--- config.mk ---
export PLATFORM = ihp-sg13g2
export DESIGN_NAME = uart_frame_ctrl_flat
export DESIGN_NICKNAME = d
export VERILOG_FILES = /design/src/rtl/uart_frame_ctrl_if.sv /design/src/rtl/uart_frame_ctrl.sv /design/src/flat_wrapper.sv
export SDC_FILE = /design/constraint.sdc
export NUM_CORES = 1
export LEC_CHECK = 0
export BUFFER_PORTS_ARGS = -buffer_cell sg13g2_buf_2
export CORE_ASPECT_RATIO = 0.8
export CORE_MARGIN = 20
export CORE_UTILIZATION = 48
export CTS_CLUSTER_DIAMETER = 150
export DETAILED_ROUTE_END_ITERATION = 12
export GPL_ROUTABILITY_DRIVEN = 0
export PLACE_DENSITY = 0.83
export SYNTH_ARGS = -nofsm -noshare
export SYNTH_HDL_FRONTEND = slang
export SYNTH_SLANG_ARGS = --single-unit
--- constraint.sdc ---
create_clock -name clkin -period 3.12 [get_ports clkin]
set_clock_uncertainty 0.1 [all_clocks]
set_input_delay 0.624 -clock clkin [delete_from_list [all_inputs] [get_ports clkin]]
set_output_delay 0.624 -clock clkin [all_outputs]
set_load 0.1 [all_outputs]
--- src/rtl/uart_frame_ctrl_if.sv ---
// UART byte stream and crypto-core handshake bundle for uart_frame_ctrl.
// master: the frame controller; slave: the UART/core side.
interface uart_frame_ctrl_if;
  logic [7:0]   uart_rxdata;
  logic         uart_rxrdy;
  logic         uart_rxerr;
  logic         uart_txrdy;
  logic         uart_txstart;
  logic [7:0]   uart_txdata;
  logic [127:0] core_din;
  logic         core_start;
  logic         core_done;
  logic [127:0] core_dout;

  modport master (
    input  uart_rxdata, uart_rxrdy, uart_rxerr, uart_txrdy, core_done, core_dout,
    output uart_txstart, uart_txdata, core_din, core_start
  );

  modport slave (
    output uart_rxdata, uart_rxrdy, uart_rxerr, uart_txrdy, core_done, core_dout,
    input  uart_txstart, uart_txdata, core_din, core_start
  );
endinterface

--- src/rtl/uart_frame_ctrl.sv ---
// Collects a 16-byte UART frame, runs it through the crypto core, streams the result back.
// Optional FRAME_CHECKSUM_EN: trailing XOR checksum byte on both receive and transmit.
module uart_frame_ctrl #(
  parameter int TIMEOUT_CYCLES = 1000000,
  parameter int FRAME_BYTES    = 16
) (
  input  logic          clkin,
  input  logic          rstin,
  uart_frame_ctrl_if.master bus,
  output logic          busy,
  output logic          err
);
  localparam int W  = FRAME_BYTES * 8;
  localparam int TW = $clog2(TIMEOUT_CYCLES + 1);
`ifdef FRAME_CHECKSUM_EN
  localparam int NBYTES = FRAME_BYTES + 1;
`else
  localparam int NBYTES = FRAME_BYTES;
`endif

  typedef enum logic [2:0] {RX, CHK, START, WAIT_CORE, TX_LOAD, TX_ACK, TX_DONE} state_t;
  state_t state, state_nxt;

  logic [4:0]    cnt, idx;
  logic [TW-1:0] timer;
  logic          rxrdy_q, rxerr_q;
  logic [W-1:0]  din, txbuf;
  logic          rx_byte, rx_fault, timeout, frame_ok;

  // Edge registers reset high so levels already asserted at reset are not events.
  assign rx_byte  = bus.uart_rxrdy & ~rxrdy_q;
  assign rx_fault = bus.uart_rxerr & ~rxerr_q;
  assign timeout  = (cnt != 5'd0) && !rx_byte && (timer == TW'(TIMEOUT_CYCLES - 1));
  assign busy     = !(state == RX && cnt == 5'd0);
  assign bus.core_din = din;

`ifdef FRAME_CHECKSUM_EN
  logic [7:0] rx_sum, tx_sum, res_sum;
  always_comb begin
    res_sum = 8'd0;
    for (int i = 0; i < FRAME_BYTES; i++) res_sum ^= bus.core_dout[8*i +: 8];
  end
  // Running XOR over payload plus checksum byte is zero for a good frame.
  assign frame_ok = (rx_sum == 8'd0);
  assign bus.uart_txdata = (idx == 5'(FRAME_BYTES)) ? tx_sum : txbuf[W-1 -: 8];
`else
  assign frame_ok = 1'b1;
  assign bus.uart_txdata = txbuf[W-1 -: 8];
`endif

  always_comb begin
    state_nxt        = state;
    bus.core_start   = 1'b0;
    bus.uart_txstart = 1'b0;
    case (state)
      RX:        if (!rx_fault && rx_byte && cnt == 5'(NBYTES - 1)) state_nxt = CHK;
      CHK:       state_nxt = frame_ok ? START : RX;
      START:     begin bus.core_start = 1'b1; state_nxt = WAIT_CORE; end
      WAIT_CORE: if (bus.core_done) state_nxt = TX_LOAD;
      TX_LOAD:   if (bus.uart_txrdy) begin bus.uart_txstart = 1'b1; state_nxt = TX_ACK; end
      TX_ACK:    if (!bus.uart_txrdy) state_nxt = TX_DONE;
      TX_DONE:   if (bus.uart_txrdy) state_nxt = (idx == 5'(NBYTES - 1)) ? RX : TX_LOAD;
      default:   state_nxt = RX;
    endcase
  end

  always_ff @(posedge clkin) begin
    if (rstin) begin
      state   <= RX;
      cnt     <= 5'd0;
      idx     <= 5'd0;
      timer   <= '0;
      din     <= '0;
      txbuf   <= '0;
      err     <= 1'b0;
      rxrdy_q <= 1'b1;
      rxerr_q <= 1'b1;
`ifdef FRAME_CHECKSUM_EN
      rx_sum  <= 8'd0;
      tx_sum  <= 8'd0;
`endif
    end else begin
      state   <= state_nxt;
      rxrdy_q <= bus.uart_rxrdy;
      rxerr_q <= bus.uart_rxerr;
      case (state)
        RX: begin
          if (rx_fault) begin
            err   <= 1'b1;
            cnt   <= 5'd0;
            timer <= '0;
          end else if (rx_byte) begin
            if (cnt < 5'(FRAME_BYTES)) din <= {din[W-9:0], bus.uart_rxdata};
`ifdef FRAME_CHECKSUM_EN
            rx_sum <= (cnt == 5'd0) ? bus.uart_rxdata : (rx_sum ^ bus.uart_rxdata);
`endif
            cnt   <= (cnt == 5'(NBYTES - 1)) ? 5'd0 : cnt + 5'd1;
            timer <= '0;
          end else if (timeout) begin
            cnt   <= 5'd0;
            timer <= '0;
          end else if (cnt != 5'd0) begin
            timer <= timer + TW'(1);
          end
        end
        CHK: if (!frame_ok) err <= 1'b1;
        WAIT_CORE: if (bus.core_done) begin
          txbuf <= bus.core_dout;
          idx   <= 5'd0;
`ifdef FRAME_CHECKSUM_EN
          tx_sum <= res_sum;
`endif
        end
        // Buffer shifts so the byte on the wire is always the top byte.
        TX_DONE: if (bus.uart_txrdy) begin
          idx   <= (idx == 5'(NBYTES - 1)) ? 5'd0 : idx + 5'd1;
          txbuf <= txbuf << 8;
        end
        default: ;
      endcase
    end
  end
endmodule

--- src/flat_wrapper.sv ---
// flat-port wrapper written by rule: the top's interface ports become plain ports
module uart_frame_ctrl_flat 
#(
  parameter int TIMEOUT_CYCLES = 1000000,
  parameter int FRAME_BYTES    = 16
)
  (clkin, rstin, busy, err, bus_uart_rxdata, bus_uart_rxrdy, bus_uart_rxerr, bus_uart_txrdy, bus_core_done, bus_core_dout, bus_uart_txstart, bus_uart_txdata, bus_core_din, bus_core_start);
  uart_frame_ctrl_if bus_i ();
  input  logic clkin;
  input  logic rstin;
  output logic busy;
  output logic err;
  input wire logic [$bits(bus_i.uart_rxdata)-1:0] bus_uart_rxdata;
  input wire logic [$bits(bus_i.uart_rxrdy)-1:0] bus_uart_rxrdy;
  input wire logic [$bits(bus_i.uart_rxerr)-1:0] bus_uart_rxerr;
  input wire logic [$bits(bus_i.uart_txrdy)-1:0] bus_uart_txrdy;
  input wire logic [$bits(bus_i.core_done)-1:0] bus_core_done;
  input wire logic [$bits(bus_i.core_dout)-1:0] bus_core_dout;
  output wire logic [$bits(bus_i.uart_txstart)-1:0] bus_uart_txstart;
  output wire logic [$bits(bus_i.uart_txdata)-1:0] bus_uart_txdata;
  output wire logic [$bits(bus_i.core_din)-1:0] bus_core_din;
  output wire logic [$bits(bus_i.core_start)-1:0] bus_core_start;
  assign bus_i.uart_rxdata = bus_uart_rxdata;
  assign bus_i.uart_rxrdy = bus_uart_rxrdy;
  assign bus_i.uart_rxerr = bus_uart_rxerr;
  assign bus_i.uart_txrdy = bus_uart_txrdy;
  assign bus_i.core_done = bus_core_done;
  assign bus_i.core_dout = bus_core_dout;
  assign bus_uart_txstart = bus_i.uart_txstart;
  assign bus_uart_txdata = bus_i.uart_txdata;
  assign bus_core_din = bus_i.core_din;
  assign bus_core_start = bus_i.core_start;
  uart_frame_ctrl #(.TIMEOUT_CYCLES(TIMEOUT_CYCLES), .FRAME_BYTES(FRAME_BYTES)) u_core (.clkin(clkin), .rstin(rstin), .bus(bus_i), .busy(busy), .err(err));
endmodule
# Word-level counts from Yosys, hierarchy flattened
# Index checks and enable logic that the tools add are counted.
dict set report totals {
  reg_bits 292
  inputBits 142
}
dict set report classes {
  addsub 3
  magnitude_cmp 1
  n_eq_ne 14
  mux 25
  bitwise_logic 5
  n_reduce_logical 20
}
# op count
set op_table {}
lappend op_table {{two-way mux 128 bit} 2}
lappend op_table {{one-hot mux 128 bit (2 select lines)} 1}
lappend op_table {{two-way mux 20 bit} 4}
lappend op_table {{two-way mux 5 bit} 7}
lappend op_table {{one-hot mux 3 bit (7 select lines)} 1}
lappend op_table {{adder 20 x 1 -> 20 bit (second input constant)} 1}
lappend op_table {{equality test 20 bit (second input constant)} 1}
lappend op_table {{two-way mux 3 bit} 6}
lappend op_table {{adder 5 x 1 -> 5 bit (second input constant)} 2}
lappend op_table {{equality test 5 x 4 -> 1 bit (second input constant)} 2}
lappend op_table {{inequality test 2 bit (second input constant)} 5}
lappend op_table {{one-hot mux 5 bit (2 select lines)} 1}
lappend op_table {{equality test 3 bit (second input constant)} 3}
lappend op_table {{equality test 3 x 2 -> 1 bit (second input constant)} 2}
lappend op_table {{AND reduction 2 bit} 3}
lappend op_table {{logical AND 1 bit} 5}
lappend op_table {{logical NOT 5 bit} 1}
lappend op_table {{< comparator 5 bit (second input constant)} 1}
lappend op_table {{AND reduction 5 bit} 1}
lappend op_table {{nonzero test 5 bit} 1}
lappend op_table {{AND reduction 4 bit} 1}
lappend op_table {{nonzero test 4 bit} 1}
lappend op_table {{equality test 3 x 1 -> 1 bit (second input constant)} 1}
lappend op_table {{logical NOT 1 bit} 3}
lappend op_table {{7 further kinds} 12}

# Longest topological paths before layout
# Gate-level depths: netlist (run 1).
dict set report depth {
  word_depth 8
  ltp_mapped 10
}

# Least setup slack after synthesis (run 1)
# OpenSTA, ideal clock, no wires.
dict set report synth_path {
  kind {in2out}
  start {input bus_uart_txrdy}
  end {output bus_uart_txstart}
  t_arrival_ps 1924
  t_required_ps 2396
  setup_slack_ps 472
  cell_stages 2
  path_buffers 0
  path_cell_list {inv_1 -> nor4_1}
}
dict set report synth_via {
  elab_chain_len 2
}
# element line_no
set synth_rtl {}
lappend synth_rtl {{from (decl)} flat_wrapper.sv:16} ;# input wire logic [$bits(bus_i.uart_txrdy)-1:0] bus_uart_txrdy;
lappend synth_rtl {{two-way mux 1 bit} uart_frame_ctrl.sv:60} ;# TX_LOAD: if (bus.uart_txrdy) begin bus.uart_txstart = 1'b1; state_nxt = TX_ACK; end
lappend synth_rtl {{two-way mux 1 bit} uart_frame_ctrl.sv:55} ;# case (state)
lappend synth_rtl {{to (decl)} flat_wrapper.sv:19} ;# output wire logic [$bits(bus_i.uart_txstart)-1:0] bus_uart_txstart;
# No other way between the ends.

# Worst setup path in the final report (run 1)
dict set report layout_path {
  start {register u_core.state[2]}
  end {register u_core.txbuf[11]}
}
dict set report layout_via {
  elab_chain_len 3
  elab_cells_between_ends 7
  classes_between {eq/ne (4); mux (1); reduce/logical (2)}
}
# element line_no
set layout_rtl {}
lappend layout_rtl {{from (decl)} uart_frame_ctrl.sv:22} ;# state_t state, state_nxt;
lappend layout_rtl {{from (signal assigned)} uart_frame_ctrl.sv:83} ;# state <= state_nxt;
lappend layout_rtl {{equality test 3 x 2 -> 1 bit or equality test 3 bit (tied branches)} uart_frame_ctrl.sv:86} ;# case (state)
lappend layout_rtl {{inequality test 2 bit (no line) or nonzero test 2 bit (tied branches)} --}
lappend layout_rtl {{AND reduction 3 bit (no line)} --}
lappend layout_rtl {{to (signal assigned)} uart_frame_ctrl.sv:108} ;# txbuf <= bus.core_dout;
lappend layout_rtl {{to (signal assigned)} uart_frame_ctrl.sv:117} ;# txbuf <= txbuf << 8;
lappend layout_rtl {{to (decl)} uart_frame_ctrl.sv:27} ;# logic [W-1:0] din, txbuf;
# Parallel ways exist; a longest one is shown, timed or not.
# A chain may end at the register's enable or synchronous reset.

==> results.ini, run 1 <==
[die]
tap-cell-count = 0
die_w_um = 300
die_h_um = 248
core_area_um2 = 52900
rows = 54
ios = 282
dieArea_um2 = 74200
start_util_pct = 48.9

[power]
ir_worst_vdd_v = 0.00494
power_density_nw_per_um2 = 264
p_sw_mw = 1.28
power_mw = 8.54
pwr-share-seq_pct = 59.6
pwr-share-clk_pct = 37.2
p_sw_share_pct = 15.0
leakagePower_nw = 1480
p_int_mw = 7.25
pwr-share-comb_pct = 3.3

[logic_synthesis]
synth_xor_area_share_pct = 0.505
synth-compound-area-share_pct = 6.09
syn_area_per_cell_um2 = 17.3
ys_ff_latch = 292
yosysSeqAreaShare_pct = 55.3
ys_top_cells_by_area = dfrbpq_1 55%, mux2_1 9.1%, nand2_1 7.6%
syn_area_um2 = 25900
synth_top_area_share_pct = 55.3
synthTopCellsByCount = 292 x dfrbpq_1, 270 x nand2_1, 265 x nor2_1, 150 x a21oi_1, 131 x nor3_1
synth_comb_area_leader = simple AND/OR/NAND/NOR gates
netlist_instances = 1499
yosys_warnings = 1
synth.most_common_cell = dfrbpq_1
yosysUniqueCellTypes = 34
synth-main-ff-cell = dfrbpq_1
synth-simple-area-share_pct = 23.3
synth.largest_area_cell = dfrbpq_1
synthMuxAreaShare_pct = 9.12

[critical_path]
worst-path-max-fanout = 8
cp_cell_sequence = nand3b_1 > buf_1 > buf_1 > buf_1 > buf_1 > buf_1 > mux2_1 > nor2_1 > nor3_1
worstSetupStartpointType = flop
cpPeakStageDelay_ns = 0.29
crit_type = flop to flop
critPathSlowestCell = nand3b_1
cp.required_ns = 3.18
cp_common_cell = buf_1
critPathArrivalTime_ns = 2.20
cp-end-kind = flop

[sta]
worst_slew_margin_rel_pct = 83.6
worst_slew_pin_slew_ns = 0.412
fin_ws_ns = 0.982
finalMaxSlewViolations = 0
setup_viol = 0
fin_crit_sh_pct = 68.5
whs_ns = 0.173
finalCriticalPeriod_ns = 2.14
drv_fanout = 0
hold_violations = 0
rsz0062_at_grt = no
fmax_mhz = 468
tns_ns = 0

[finish]
fillers = 2671
diodes = 0
layout-drive-gt1-share_pct = 15.7
syn_to_final_growth_pct = 24.8
final_core_util_pct = 61.1
fin_nets = 2292
seq_area_um2 = 14300
multiInputGateArea_um2 = 10100

[clocking]
postCtsSetupBuffers = 0
cts_buffers = 46
cts_sinks = 292
h-tree-depth = 3
cts_buffer_depth = 3
cts_tree = built
path_clk_slew_ns = 0.02
cts_root_buf = buf_8
cts_hold_buf = 0
clock_latency_ns = 0.31
cts_resized = 0

[detailed_routing]
vias = 11900
route.detailed.wl_per_inst_um = 25.4
drt_first_iter_violations = 624
vias_per_cell = 5.52
routed_wl_um = 54600
drc = 0
drt.antenna.violating_nets = 0
firstDrtPassIters = 5

[hold_path]
hold_path.class = flop to flop

[grt]
antenna_found_initial = 0
grt_max_degree = 9
track_usage_pct = 9.51
grt_pass1_vias = 12400
grt.overflow.total = 0
grt_pass1_wl_um = 84700

[placement]
dp_hpwl_um = 43700
port_buffers = 281
dp_slack_ns = 0.871

[outcome]
status = finished, final reports clean

[run]
maxCapViolCount = 0

## state kept, by name (all words and copies together), names as in the netlist
signal / count
u_core.bus.core_din: 128
u_core.cnt: 5
u_core.err: 1
u_core.idx: 5
u_core.rxerr_q: 1
u_core.rxrdy_q: 1
u_core.state: 3
u_core.timer: 20
u_core.txbuf: 128
## cells by family (layout without fill, tap and decap cells)
group	Yosys count	in the layout
and+or+nand+nor	757	757
DFF	292	292
AOI/OAI and AO/OA	172	172
buffers and inverters	138	500
muxes	130	130
xor gates and xnor gates	9	9
other	1	292
## power groups by stage
stage | combinational (mW) | clock, mW | sequential [mW]
after floorplan | 0.165 | 0 | 5.14
after global routing | 0.310 | 3.33 | 5.08
after global placement | 0.265 | 0 | 5.12
final | 0.281 | 3.17 | 5.08
after detailed placement | 0.270 | 0 | 5.12
after CTS | 0.271 | 3.20 | 5.08
## worst paths after layout
kind / start / endpoint / slack [ns] / cells past startpoint
setup / recovery: u_core.state[2]$_SDFFE_PP0P_ / u_core.txbuf[11]$_SDFFE_PP0P_ / 0.98 / 9
hold / removal: u_core.idx[4]$_SDFFE_PP0P_ / u_core.idx[4]$_SDFFE_PP0P_ / 0.17 / 2
setup reg to reg: u_core.state[2]$_SDFFE_PP0P_ / u_core.txbuf[11]$_SDFFE_PP0P_ / 0.98 / 9
hold reg to reg: u_core.idx[4]$_SDFFE_PP0P_ / u_core.idx[4]$_SDFFE_PP0P_ / 0.17 / 2
## metrics by stage
stage | cells | instance area (um^2)
floorplan | 1790 | 28000
global placement | 2102 | 30300
detailed placement | 2102 | 30300
CTS | 2152 | 32300
global route | 2152 | 32300
finish | 2152 | 32300
## worst max-delay path, delay by kind of cell, from the launching register on
kind	cells	cell delay, ns
buf+inv	5	1.01
simple gates	3	0.43
flops	1	0.26
mux	1	0.18
## routing by layer
layer | global-route usage (%) | vias to the layer above | wire length [um]
Metal5 | 0 | - | 0
Metal4 | 0.0868 | 0 | 1520
Metal3 | 14.4 | 281 | 23000
Metal2 | 24.6 | 5364 | 30100
Metal1 | - | 6232 | -
## placed cells by master, fill, tap and decap left out, types with 13 or more instances in the layout
master and n:
buf_16 40, tiehi 292, nand3_1 17, a21oi_1 150, mux2_1 130, dfrbpq_1 292, buf_2 281, nand2_1 270
nor2_1 265, and2_1 16, inv_1 13, buf_1 156, o21ai_1 17, nand4_1 14, nor3_1 131
## layout make-up
class                           count  area share, %
Sequential cell                   292           44.3
Timing Repair Buffer              437           11.4
Multi-Input combinational cell   1068           31.2
Clock inverter                      1         0.0337
Tie cell                          292           6.56
Inverter                           13          0.219
Clock buffer                       49           6.27
Note: power is estimated with default switching activity, not from simulation.
==> run 2: changes to the inputs <==
Settings changed: PLACE_DENSITY 0.83 to 0.86.
Clock period 3.12 ns to 1.9 ns, I/O delays scaled along.
==> run 2 against run 1 <==
Effect of this change: global-route usage grew 0.27 points; combinational power grew 70%; non-clock buffer count grew 28; fmax grew 24%; clock-buffer cell count is the same; largest power group unchanged.
==> results.ini, run 2 (synthesis results as in run 1) <==
[outcome]
status = finished, final reports clean

[detailed_routing]
drc = 0
firstDrtPassIters = 4
vias = 12200
vias_per_cell = 5.57
routed_wl_um = 56100
route.detailed.wl_per_inst_um = 25.7
drt_first_iter_violations = 709
drt.antenna.violating_nets = 0

[critical_path]
worstSetupStartpointType = flop
crit_end = u_core.txbuf[92]$_SDFFE_PP0P_
cp.required_ns = 1.96
cp_common_cell = buf_1
startpoint = u_core.state[1]$_SDFFE_PP0P_
regToRegStartpoint = u_core.state[1]$_SDFFE_PP0P_
rr_endpoint = u_core.txbuf[92]$_SDFFE_PP0P_
critPathArrivalTime_ns = 1.79
cpPeakStageDelay_ns = 0.29
worst-path-max-fanout = 8
r2r_setup_slack_ns = 0.17
reg2reg_depth = 7
crit_type = flop to flop
cp_cell_sequence = buf_1 > and4_1 > nand2b_1 > buf_2 > buf_1 > nor2_1 > nor3_1
critPathSlowestCell = and4_1
cp-end-kind = flop

[clocking]
cts_sinks = 292
cts_hold_buf = 0
cts_buffers = 46
h-tree-depth = 3
cts_buffer_depth = 3
postCtsSetupBuffers = 0
cts_tree = built
cts_root_buf = buf_8
path_clk_slew_ns = 0.03
clock_latency_ns = 0.31
cts_resized = 0

[sta]
finalCriticalPeriod_ns = 1.73
finalMaxSlewViolations = 0
setup_viol = 0
hold_violations = 0
drv_fanout = 0
worst_slew_pin_slew_ns = 0.372
rsz0062_at_grt = no
fmax_mhz = 580
fin_crit_sh_pct = 90.8
tns_ns = 0
worst_slew_margin_rel_pct = 85.2

[die]
die_w_um = 300
core_area_um2 = 52900
die_h_um = 248
tap-cell-count = 0
start_util_pct = 48.9
ios = 282
dieArea_um2 = 74200
rows = 54

[placement]
port_buffers = 281
dp_hpwl_um = 44800

[grt]
grt_pass1_wl_um = 86800
grt.overflow.total = 0
antenna_found_initial = 0
grt_pass1_vias = 12500
grt_max_degree = 9
track_usage_pct = 9.78

[run]
maxCapViolCount = 0

[finish]
multiInputGateArea_um2 = 10100
layout-drive-gt1-share_pct = 16.2
seq_area_um2 = 14300
layout_commonest_cell = buf_2
fin_nets = 2320
final_cell_mix = 294 x buf_2, 292 x dfrbpq_1, 292 x tiehi
fillers = 2651
diodes = 0
syn_to_final_growth_pct = 25.8

[hold_path]
hold_depth = 3
hold_path.class = input pin to flop

[power]
ir_worst_vdd_v = 0.0115
leakagePower_nw = 1470
power_mw = 14.0
power_density_nw_per_um2 = 431

[run 2: cell types whose count changed in the layout (fill, tap and decap cells not counted), sizes merged]
cell / before / now
buf: 486 / 514
[run 2: final cells by class]
class / count / share of cell area, %
Sequential cell: 292 / 43.9
Clock inverter: 1 / 0.0334
Inverter: 13 / 0.217
Clock buffer: 49 / 6.22
Multi-Input combinational cell: 1068 / 31.0
Timing Repair Buffer: 465 / 12.1
Tie cell: 292 / 6.51
[run 2: critical path: cells and delay by family (launching register included)]
family / cells / cell delay [ns]
flops: 1 / 0.22
buf+inv: 3 / 0.55
simple gates: 4 / 0.71
[run 2: worst min path at each step]
stage	start	slack [ns]	endpoint
3_3_place_gp	u_core.idx[4]$_SDFFE_PP0P_	0.17	u_core.idx[4]$_SDFFE_PP0P_
5_1_grt	bus_uart_rxdata[7]	0.12	u_core.bus.core_din[7]$_SDFFE_PP0P_
6_report	bus_uart_rxdata[3]	0.15	u_core.bus.core_din[3]$_SDFFE_PP0P_
4_1_cts	bus_uart_rxdata[7]	0.13	u_core.bus.core_din[7]$_SDFFE_PP0P_
2_1_floorplan	u_core.idx[4]$_SDFFE_PP0P_	0.15	u_core.idx[4]$_SDFFE_PP0P_
3_5_place_dp	u_core.idx[4]$_SDFFE_PP0P_	0.17	u_core.idx[4]$_SDFFE_PP0P_
[run 2: metal layers]
| layer | wire, um | share of wire, % | global-route usage [%] |
|---|---|---|---|
| Metal5 | 0 | 0 | 0 |
| Metal4 | 1620 | 2.9 | 0.156 |
| Metal3 | 23300 | 41 | 14.5 |
| Metal2 | 31200 | 56 | 25.7 |
[run 2: through the flow]
| step | utilization [%] | worst slack [ns] | std cells | hold slack, ns | area [um^2] |
|---|---|---|---|---|---|
| floorplan | - | 0.153 | 1790 | 0.154 | 28000 |
| global placement | 57.7 | 0.192 | 2130 | 0.165 | 30500 |
| detailed placement | 57.7 | 0.116 | 2130 | 0.175 | 30500 |
| CTS | 61.6 | 0.147 | 2180 | 0.126 | 32600 |
| global route | 61.6 | 0.0377 | 2180 | 0.119 | 32600 |
| finish | 61.6 | 0.175 | 2180 | 0.154 | 32600 |
[run 2: report_power, final]
part	switching, mW	internal, mW
logic	0.297	0.179
clock network	1.80	3.40
registers	0.00783	8.34
total	2.11	11.9
==> run 3: changes to the inputs <==
Settings changed: CORE_UTILIZATION 48 to 51, CTS_BUF_LIST set to sg13g2_buf_4, GPL_TIMING_DRIVEN set to 1, PLACE_DENSITY 0.86 to 0.9.
==> run 3 against run 2 <==
Effect of this change: power is 21% lower; combinational power is 2% higher; critical path depth is 3 lower; final cell count is 0.55% higher; non-clock buffer count is 12 higher; sequential power is 0.8% lower; flip-flop and latch count stayed put; fmax is 0.14% lower; first-iteration DRC count is 7.9% higher; clock power is 55% lower.
==> results.ini, run 3 (synthesis results as in run 1) <==
[finish]
final_cell_mix = 302 x buf_2, 292 x dfrbpq_1, 292 x tiehi
multiInputGateArea_um2 = 10100
fin_nets = 2332
final_core_util_pct = 63.9
diodes = 0
layout-drive-gt1-share_pct = 17.4
seq_area_um2 = 14300
fillers = 2440
layout_commonest_cell = buf_2
postLayoutCellArea_um2 = 31600
syn_to_final_growth_pct = 22.0

[grt]
antenna_found_initial = 0
grtUsagemetal4_pct = 0.246
grt_use_metal2_pct = 26.9
grt_max_degree = 9
track_usage_pct = 10.3
grt_busiest_layer = Metal2
grt.overflow.total = 0
grt_util_metal3_pct = 15.2
grt_pass1_wl_um = 85900
grt_pass1_vias = 12400

[critical_path]
reg2reg_depth = 7
critPathArrivalTime_ns = 1.25
worst-path-max-fanout = 7
crit_type = flop to output pin
cp-end-kind = output pin
cp.required_ns = 1.42
worstSetupStartpointType = flop
cpPeakStageDelay_ns = 0.23
cp_cell_sequence = buf_1 > nor3_2 > nand3_1 > buf_4
critPathSlowestCell = dfrbpq_1
r2r_setup_slack_ns = 0.19

[detailed_routing]
routed_wl_um = 56000
firstDrtPassIters = 7
route.detailed.wl_per_inst_um = 25.6
drc = 0
drt.antenna.violating_nets = 0
vias_per_cell = 5.57
vias = 12200
drt_first_iter_violations = 765

[die]
die_w_um = 292
tap-cell-count = 0
ios = 282
start_util_pct = 52.3
rows = 52
core_area_um2 = 49400
die_h_um = 241
dieArea_um2 = 70500

[sta]
hold_violations = 0
whs_ns = 0.0575
finalMaxSlewViolations = 0
fin_crit_sh_pct = 90.9
rsz0062_at_grt = no
finalCriticalPeriod_ns = 1.73
worst_slew_pin_slew_ns = 0.464
drv_fanout = 0
fmax_mhz = 579
worst_slew_margin_rel_pct = 81.5
setup_viol = 0
tns_ns = 0

[clocking]
cts_tree = built
path_clk_slew_ns = 0.06
cts_buffer_depth = 3
h-tree-depth = 3
cts_hold_buf = 0
cts_buffers = 46
cts_sinks = 292
clock_latency_ns = 0.40
cts_root_buf = buf_4

[power]
power_density_nw_per_um2 = 351
ir_worst_vdd_v = 0.00382
leakagePower_nw = 1280
power_mw = 11.1

[outcome]
status = finished, final reports clean

[placement]
dp_hpwl_um = 45400
dpl-instance-area_um2 = 30800
port_buffers = 281

[hold_path]
hold_depth = 3
hold_path.class = input pin to flop

[run]
maxCapViolCount = 0

==> run 3: final cells by class <==
class | count | area share [%]
repair buffers | 477 | 13.5
tie cells | 292 | 6.71
flip-flops and latches | 292 | 45.3
clock buffers | 49 | 2.25
clock inverters | 1 | 0.0345
multi-input cells | 1068 | 32.0
inverters | 13 | 0.224
==> run 3: metrics by stage <==
| step | cells | worst slack [ns] |
|---|---|---|
| floorplan | 1790 | 0.153 |
| global placement | 2138 | 0.116 |
| detailed placement | 2138 | 0.0416 |
| CTS | 2188 | 0.0399 |
| global route | 2192 | 0.0292 |
| finish | 2192 | 0.172 |
==> run 3: what timing repair did <==
item	4_1_cts	5_1_grt
gates resized for setup	0	1
setup buffers	0	4
endpoints found under the setup margin	0	9
==> run 3: routing by layer <==
| layer | wire length [um] | part of all wire (%) | vias up |
|---|---|---|---|
| Metal3 | 23100 | 41 | 343 |
| Metal2 | 30800 | 55 | 5544 |
| Metal4 | 2130 | 3.8 | 2 |
| Metal1 | - | - | 6314 |
| Metal5 | 10 | 0.018 | - |
==> run 3: final timing paths <==
check                          startpoint                                   to
max          u_core.state[1]$_SDFFE_PP0P_                                 busy
min                    bus_uart_rxdata[3]  u_core.bus.core_din[3]$_SDFFE_PP0P_
min reg2reg    u_core.idx[4]$_SDFFE_PP0P_           u_core.idx[4]$_SDFFE_PP0P_
max reg2reg  u_core.state[0]$_SDFFE_PP0P_        u_core.txbuf[73]$_SDFFE_PP0P_
==> run 3: critical path: cells and delay by family (launching register included) <==
family / cells / cell delay (ns)
simple gates: 2 / 0.29
buf+inv: 2 / 0.33
flops: 1 / 0.23
==> run 3: where the power goes <==
group | internal, mW | switching, mW | total (mW)
sequential | 8.28 | 0.00753 | 8.28
clock | 0.958 | 1.36 | 2.32
combinational | 0.188 | 0.298 | 0.486
total | 9.42 | 1.67 | 11.1
